`src/rtl/matmul_pkg.sv`:
```
// Shared definitions for the memory-mapped matrix multiplier.
// Holds the sequencer state encoding, the address-source select codes,
// default parameter values and the row-major address helper.
package matmul_pkg;

  localparam int MEM_AW_DEF   = 16;
  localparam int MEM_DW_DEF   = 32;
  localparam int DIM_BITS_DEF = 16;
  localparam int PREC_DEF     = 16;

  typedef enum logic [2:0] {
    S_IDLE,
    S_RD_A,
    S_WT_A,
    S_RD_B,
    S_WT_B,
    S_MAC,
    S_WR_C,
    S_DONE
  } state_t;

  typedef enum logic [1:0] {
    SEL_A,
    SEL_B,
    SEL_C
  } addr_sel_t;

  // base + row*stride + col at 32 bits; callers truncate to the memory
  // address width, which gives the required wrap-around.
  function automatic logic [31:0] addr_expr(input logic [31:0] base,
                                            input logic [31:0] row,
                                            input logic [31:0] stride,
                                            input logic [31:0] col);
    return base + row * stride + col;
  endfunction

endpackage

```
`src/rtl/matmul_addr_gen.sv`:
```
// Loop counters and address generation for the matrix multiplier.
// Ports:
//   clk, rst          clock, synchronous active-high reset
//   clr               clear i, j, k (start of a run)
//   inc_k             advance k (wraps to 0 after the last k)
//   inc_ij            advance j, carrying into i after the last j
//   sel               address source: SEL_A, SEL_B or SEL_C
//   *_base, *_stride  latched matrix placement
//   a_rows/a_cols/b_cols  latched dimensions
//   last_k, last_ij   loop terminal flags
//   addr              selected word address
module matmul_addr_gen
  import matmul_pkg::*;
#(
  parameter int MEM_AW   = MEM_AW_DEF,
  parameter int DIM_BITS = DIM_BITS_DEF
) (
  input  logic                clk,
  input  logic                rst,
  input  logic                clr,
  input  logic                inc_k,
  input  logic                inc_ij,
  input  logic [1:0]          sel,
  input  logic [MEM_AW-1:0]   a_base,
  input  logic [MEM_AW-1:0]   b_base,
  input  logic [MEM_AW-1:0]   c_base,
  input  logic [DIM_BITS-1:0] a_stride,
  input  logic [DIM_BITS-1:0] b_stride,
  input  logic [DIM_BITS-1:0] c_stride,
  input  logic [DIM_BITS-1:0] a_rows,
  input  logic [DIM_BITS-1:0] a_cols,
  input  logic [DIM_BITS-1:0] b_cols,
  output logic                last_k,
  output logic                last_ij,
  output logic [MEM_AW-1:0]   addr
);

  localparam logic [DIM_BITS-1:0] ONE = DIM_BITS'(1);

  logic [DIM_BITS-1:0] i, j, k;
  logic                last_j;

  assign last_k  = (k == a_cols - ONE);
  assign last_j  = (j == b_cols - ONE);
  assign last_ij = last_j && (i == a_rows - ONE);

  always_ff @(posedge clk) begin
    if (rst || clr) begin
      i <= '0;
      j <= '0;
      k <= '0;
    end else begin
      if (inc_k) k <= last_k ? '0 : k + ONE;
      if (inc_ij) begin
        if (last_j) begin
          j <= '0;
          i <= i + ONE;
        end else begin
          j <= j + ONE;
        end
      end
    end
  end

  always_comb begin
    addr = '0;
    case (sel)
      SEL_A:   addr = MEM_AW'(addr_expr(32'(a_base), 32'(i), 32'(a_stride), 32'(k)));
      SEL_B:   addr = MEM_AW'(addr_expr(32'(b_base), 32'(k), 32'(b_stride), 32'(j)));
      default: addr = MEM_AW'(addr_expr(32'(c_base), 32'(i), 32'(c_stride), 32'(j)));
    endcase
  end

endmodule

```
`src/rtl/matmul_engine.sv`:
```
// Memory-mapped integer matrix multiplier, C = A x B.
// Walks i (rows of A), j (columns of B), k (inner) and issues one memory
// access at a time over a single-outstanding request/response port.
//
// state  | meaning
// IDLE   | waiting for go; latches configuration on start
// RD_A   | issue read of A[i][k]
// WT_A   | wait for A read data
// RD_B   | issue read of B[k][j]
// WT_B   | wait for B read data
// MAC    | acc += A*B, step k
// WR_C   | write acc to C[i][j], clear acc, step i/j
// DONE   | raise ret for one cycle
//
// Ports:
//   clk, rst                  clock, synchronous active-high reset
//   go, sm_ena                start request, sequencer enable (0 freezes)
//   aBASE/bBASE/cBASE         word addresses of element [0][0]
//   aSTRIDE/bSTRIDE/cSTRIDE   row pitch in words
//   aROWS/aCOLS/bCOLS         dimensions
//   mem_req/mem_write/mem_addr/mem_wdata   registered request outputs
//   mem_rdata_vld/mem_rdata   read response
//   ret                       one-cycle completion pulse
module matmul_engine
  import matmul_pkg::*;
#(
  parameter int MEM_AW   = MEM_AW_DEF,
  parameter int MEM_DW   = MEM_DW_DEF,
  parameter int DIM_BITS = DIM_BITS_DEF,
  parameter int PREC     = PREC_DEF
) (
  input  logic                clk,
  input  logic                rst,
  input  logic                go,
  input  logic                sm_ena,
  input  logic [MEM_AW-1:0]   aBASE,
  input  logic [MEM_AW-1:0]   bBASE,
  input  logic [MEM_AW-1:0]   cBASE,
  input  logic [DIM_BITS-1:0] aSTRIDE,
  input  logic [DIM_BITS-1:0] bSTRIDE,
  input  logic [DIM_BITS-1:0] cSTRIDE,
  input  logic [DIM_BITS-1:0] aROWS,
  input  logic [DIM_BITS-1:0] aCOLS,
  input  logic [DIM_BITS-1:0] bCOLS,
  output logic                mem_req,
  output logic                mem_write,
  output logic [MEM_AW-1:0]   mem_addr,
  output logic [MEM_DW-1:0]   mem_wdata,
  input  logic                mem_rdata_vld,
  input  logic [MEM_DW-1:0]   mem_rdata,
  output logic                ret
);

  state_t              state, state_nx;
  logic [MEM_AW-1:0]   a_base_q, b_base_q, c_base_q;
  logic [DIM_BITS-1:0] a_stride_q, b_stride_q, c_stride_q;
  logic [DIM_BITS-1:0] a_rows_q, a_cols_q, b_cols_q;
  logic [PREC-1:0]     op_a, op_b;
  logic [MEM_DW-1:0]   acc, product;
  logic                got_q;
  logic                clr, inc_k, inc_ij, last_k, last_ij;
  logic [1:0]          sel;
  logic [MEM_AW-1:0]   gen_addr;
  logic                rd_wait, rd_done;
  logic                unused_rdata_hi;

  assign unused_rdata_hi = ^mem_rdata[MEM_DW-1:PREC];
  assign product = MEM_DW'(op_a) * MEM_DW'(op_b);
  assign rd_wait = (state == S_WT_A) || (state == S_WT_B);
  // got_q remembers a response that landed while frozen.
  assign rd_done = mem_rdata_vld || got_q;

  matmul_addr_gen #(
    .MEM_AW  (MEM_AW),
    .DIM_BITS(DIM_BITS)
  ) u_addr_gen (
    .clk     (clk),
    .rst     (rst),
    .clr     (clr),
    .inc_k   (inc_k),
    .inc_ij  (inc_ij),
    .sel     (sel),
    .a_base  (a_base_q),
    .b_base  (b_base_q),
    .c_base  (c_base_q),
    .a_stride(a_stride_q),
    .b_stride(b_stride_q),
    .c_stride(c_stride_q),
    .a_rows  (a_rows_q),
    .a_cols  (a_cols_q),
    .b_cols  (b_cols_q),
    .last_k  (last_k),
    .last_ij (last_ij),
    .addr    (gen_addr)
  );

  always_ff @(posedge clk) begin
    if (rst) state <= S_IDLE;
    else     state <= state_nx;
  end

  always_comb begin
    state_nx = state;
    clr      = 1'b0;
    inc_k    = 1'b0;
    inc_ij   = 1'b0;
    sel      = SEL_C;
    if (state == S_RD_A) sel = SEL_A;
    if (state == S_RD_B) sel = SEL_B;
    if (sm_ena) begin
      case (state)
        S_IDLE: if (go) begin
          clr = 1'b1;
          if (aROWS == '0 || bCOLS == '0) state_nx = S_DONE;
          else if (aCOLS == '0)           state_nx = S_WR_C;
          else                            state_nx = S_RD_A;
        end
        S_RD_A: state_nx = S_WT_A;
        S_WT_A: if (rd_done) state_nx = S_RD_B;
        S_RD_B: state_nx = S_WT_B;
        S_WT_B: if (rd_done) state_nx = S_MAC;
        S_MAC: begin
          inc_k    = 1'b1;
          state_nx = last_k ? S_WR_C : S_RD_A;
        end
        S_WR_C: begin
          inc_ij = 1'b1;
          if (last_ij)            state_nx = S_DONE;
          else if (a_cols_q == '0) state_nx = S_WR_C;
          else                    state_nx = S_RD_A;
        end
        default: state_nx = S_IDLE;
      endcase
    end
  end

  always_ff @(posedge clk) begin
    if (rst) begin
      mem_req    <= 1'b0;
      mem_write  <= 1'b0;
      mem_addr   <= '0;
      mem_wdata  <= '0;
      ret        <= 1'b0;
      acc        <= '0;
      op_a       <= '0;
      op_b       <= '0;
      got_q      <= 1'b0;
      a_base_q   <= '0;
      b_base_q   <= '0;
      c_base_q   <= '0;
      a_stride_q <= '0;
      b_stride_q <= '0;
      c_stride_q <= '0;
      a_rows_q   <= '0;
      a_cols_q   <= '0;
      b_cols_q   <= '0;
    end else begin
      mem_req   <= 1'b0;
      mem_write <= 1'b0;
      ret       <= 1'b0;
      // Read data is captured even while frozen so it is not lost.
      if (rd_wait && mem_rdata_vld) begin
        if (state == S_WT_A) op_a <= mem_rdata[PREC-1:0];
        else                 op_b <= mem_rdata[PREC-1:0];
        got_q <= !sm_ena;
      end else if (sm_ena) begin
        got_q <= 1'b0;
      end
      if (sm_ena) begin
        case (state)
          S_IDLE: if (go) begin
            a_base_q   <= aBASE;
            b_base_q   <= bBASE;
            c_base_q   <= cBASE;
            a_stride_q <= aSTRIDE;
            b_stride_q <= bSTRIDE;
            c_stride_q <= cSTRIDE;
            a_rows_q   <= aROWS;
            a_cols_q   <= aCOLS;
            b_cols_q   <= bCOLS;
            acc        <= '0;
          end
          S_RD_A, S_RD_B: begin
            mem_req  <= 1'b1;
            mem_addr <= gen_addr;
          end
          S_MAC: acc <= acc + product;
          S_WR_C: begin
            mem_req   <= 1'b1;
            mem_write <= 1'b1;
            mem_addr  <= gen_addr;
            mem_wdata <= acc;
            acc       <= '0;
          end
          S_DONE: ret <= 1'b1;
          default: ;
        endcase
      end
    end
  end

endmodule

```
`config.mk`:
```
export PLATFORM = ihp-sg13g2
export DESIGN_NAME = matmul_engine
export DESIGN_NICKNAME = d
export VERILOG_FILES = /design/src/rtl/matmul_pkg.sv /design/src/rtl/matmul_addr_gen.sv /design/src/rtl/matmul_engine.sv
export SDC_FILE = /design/constraint.sdc
export NUM_CORES = 2
export LEC_CHECK = 0
export BUFFER_PORTS_ARGS = -buffer_cell sg13g2_buf_2
export CAP_MARGIN = 0
export CORE_UTILIZATION = 59
export CTS_CLUSTER_DIAMETER = 150
export DETAILED_ROUTE_END_ITERATION = 6
export PLACE_DENSITY = 0.8
export SETUP_SLACK_MARGIN = 0.02
export SYNTH_ARGS = -nofsm -noshare
export SYNTH_HDL_FRONTEND = slang
export SYNTH_SLANG_ARGS = --single-unit
```
`constraint.sdc`:
```
create_clock -name clk -period 3.35 [get_ports clk]
set_input_delay 0.5025 -clock clk [delete_from_list [all_inputs] [get_ports clk]]
set_output_delay 0.5025 -clock clk [all_outputs]
set_load 0.05 [all_outputs]
```
==> results.md <==
- Clock transition at path regs: approximately 0.030 ns
- Initial antenna violation count: 0
- Tot GR Track Use: approximately 16%
- Tapcell count: 0
- Gpl congestion: roughly 0.54
- Bufs on Longest Clock Path: 3
- Dominant synthesized flop cell: dfrbpq_1
- Final ANT Viol Nets: 0
- Dominant cell type by area after synthesis: xnor2_1
- Final #Nets: between 9000 and 10000
- Register area share after synthesis: a little under a fifth
- DR iter-0 viols: roughly 4800
- Critical path class: reg2reg
- Fillcell total: 6245
- Dpl cells: 8726
- Die footprint: about 170000 um^2
- Hold Path Class: reg2reg
- First-pass GRT wire length: between 300000 and 400000 um
- Wire per inst: around 23 um
- Post-layout minimum cycle time: around 4 ns
- Slew of the pin with the lowest slew margin: between 0.9 and 1 ns
- Clock Skew: 0.0142 ns
- Hpwl dp: around 170000 um
- Status: complete, but fails checks
- CP most frequent cell: xnor2_1
- Max-fanout violation count: 0
- Syn_area_per_cell: approximately 12 um^2
- Most frequent cell after synthesis: nand2_1
- Buffers on Ports: about 220
- Post-Synthesis Cells: between 7000 and 8000
- Die Ht: ~410 um
- DRT Wirelength: between 200000 and 250000 um
- Worst R2R Path Depth: 30
- Post-synth top cells: 1506 x nand2_1, 1077 x xnor2_1, 566 x a21oi_1
- CTS buffer count: between 40 and 50
- Die X: 406 um
- Max VDD drop: around 4400 uV
- Arr. time, crit path: a little over 4 ns
- Synth top area share: between 10% and 20%
- Critical R2R Launch: op_b[11]$_SDFFE_PP0P_
- CORE AREA: 136000 um^2
- Largest net degree at the start of global routing: 9
- Vias in the first global route: approximately 48000
- Routed wl Metal4: 29500 um
- Max_cap viols: 0
- Cells taking the most area after synthesis: xnor2_1 19%, dfrbpq_1 19%, nand2_1 13%, a21oi_1 6.3%, xor2_1 6.1%
- Failing checks: negative setup slack
- I/O pins: between 200 and 250
- Worst Setup SP: op_b[11]$_SDFFE_PP0P_
- Syn-to-layout area delta: 24.4%
- Starting density of the core: about three fifths
- Clock root buffer: buf_16
- Pre-CTS setup slack: -0.620 ns
- Grt total ovfl: 0
- CTS tree: done
- Wire length on Metal2: roughly 110000 um
- Ys Warns: 1
- Layout cell share with drive strength beyond 1: a little under a tenth
- Critical path fanouts, max: 5
- CTS Hold Buffers Added: 0
- Pwr per Cell Area: approximately 100 nW/um^2
- Layout Cells excl Fill: approximately 9200
- Reg2Reg Capture Point: acc[28]$_SDFFE_PP0P_
- Hold Worst Slack: 0.296 ns
- Worst EP required: approximately 3.5 ns
- Vias post-DR: ~55000
- Worst setup EP type: flip-flop
- CP peak stage delay: between 0.2 and 0.25 ns
- Final Cycle Share: 119%
- Worst path slowest cell: dfrbpq_2
- Cell Rows: 97
- Final worst setup slack: -0.628 ns
- Worst skew pair latency: approximately 0.30 ns
- Cell Area, Synth: around 81000 um^2
- Via-to-Cell Ratio: around 6
- RSZ-0062 raised after global routing: true
- Relative slew slack: about three fifths
- Clk sinks: just over 300
- R2r setup slk: -0.63 ns
- Metal3 routed WL: 79700 um
- Setup crit start kind: flip-flop
- Synth cell types: 37
- Finish-stage setup viols: 24
- # diodes: 0
- Htree depth: 3
- Setup TNS: -8.63 ns
- Leak: 2850 nW
- Initial DRT Pass Iterations: 6
- #FFs+latches synth: ~310
- F_max: about 250 MHz
- Slew Viols, Final: 0
- Setup crit end: acc[28]$_SDFFE_PP0P_
- Final Hold Fails: 0
- DRC: 0
## layout by cell type (no fill, tap or decap), types with 124 or more instances in the layout
master    instances
buf_1          1870
nor2_1          507
o21ai_1         537
nand2b_1        124
buf_2           432
inv_1           180
tiehi           311
dfrbpq_1        263
nand2_1        1432
xor2_1          340
or2_1           167
and2_1          176
xnor2_1        1077
a21oi_1         529
## worst min path at each step
stage	slack (ns)	to	from	depth (start not counted)
floorplan	0.28	a_stride_q[15]$_SDFFE_PP0P_	a_stride_q[15]$_SDFFE_PP0P_	2
global placement	0.29	mem_wdata[2]$_SDFFE_PP0P_	mem_wdata[2]$_SDFFE_PP0P_	2
detailed placement	0.29	mem_wdata[27]$_SDFFE_PP0P_	mem_wdata[27]$_SDFFE_PP0P_	2
CTS	0.25	c_stride_q[3]$_SDFFE_PP0P_	cSTRIDE[3]	3
global route	0.26	c_stride_q[3]$_SDFFE_PP0P_	cSTRIDE[3]	3
finish	0.30	mem_wdata[27]$_SDFFE_PP0P_	mem_wdata[27]$_SDFFE_PP0P_	2
## layer usage
| layer | vias to the layer above | share of wire, % | GRT usage [%] |
|---|---|---|---|
| Metal1 | 26900 | - | - |
| Metal2 | 24000 | 49 | 41.0 |
| Metal3 | 3751 | 37 | 21.3 |
| Metal4 | 56 | 14 | 2.49 |
| Metal5 | - | 0.16 | 0 |
## cells by family (layout without fill, tap and decap cells)
group / Yosys count / after routing / share of synthesized area, %
compound gates: 1376 / 1376 / 16.4
simple gates: 3040 / 3040 / 30.1
mux: 28 / 28 / 0.624
buf+inv: 867 / 2673 / 8.85
xor+xnor: 1417 / 1417 / 25.3
other cells: 1 / 311 / 0.00892
flops: 311 / 311 / 18.7
## registers in the layout (all words and copies together), names as in the netlist, 3 cells and up
signal        count
a_base_q         16
a_cols_q         16
a_rows_q         16
a_stride_q       16
acc              32
b_base_q         16
b_cols_q         16
b_stride_q       16
c_base_q         16
c_stride_q       16
mem_addr         16
mem_wdata        32
op_a             16
op_b             16
state             3
u_addr_gen.i     16
u_addr_gen.j     16
u_addr_gen.k     16
## where the power goes
part	internal, W	switching (W)	total [W]
sequential	0.00523	0.000135	0.00537
clock	0.00219	0.00125	0.00345
combinational	0.000657	0.000960	0.00162
## through the flow
step	utilization, %	power (W)	instance area, um^2
final	74.4	0.0104	101000
after detailed placement	69.3	0.00685	94300
after global routing	74.4	0.0108	101000
after CTS	72.8	0.0103	99100
after floorplan	-	0.00635	83700
after global placement	69.3	0.00679	94300
## worst max-delay path, delay by kind of cell, from the launching register on
family | cells | cell delay (ns)
compound gates | 5 | 0.61
xor+xnor | 10 | 1.42
buf+inv | 8 | 0.83
flops | 1 | 0.22
simple gates | 7 | 0.74
## layout make-up
cell class                      count  area, um^2  share of cell area, %
Tie cell                          311        2260                   2.23
Sequential cell                   311       15300                   15.1
Timing Repair Buffer             2440       20700                   20.4
Multi-Input combinational cell   5861       59700                   59.0
Clock inverter                      1        5.44                0.00538
Clock buffer                       51        2290                   2.26
Inverter                          181         989                  0.977
## timing repair
item / CTS / global route
cloned: 0 / 0
endpoints found under the setup margin: 25 / 47
setup buffers: 202 / 208
pin swaps: 192 / 354
gates resized for setup: 194 / 195
Note: power is estimated with default switching activity, not from simulation.
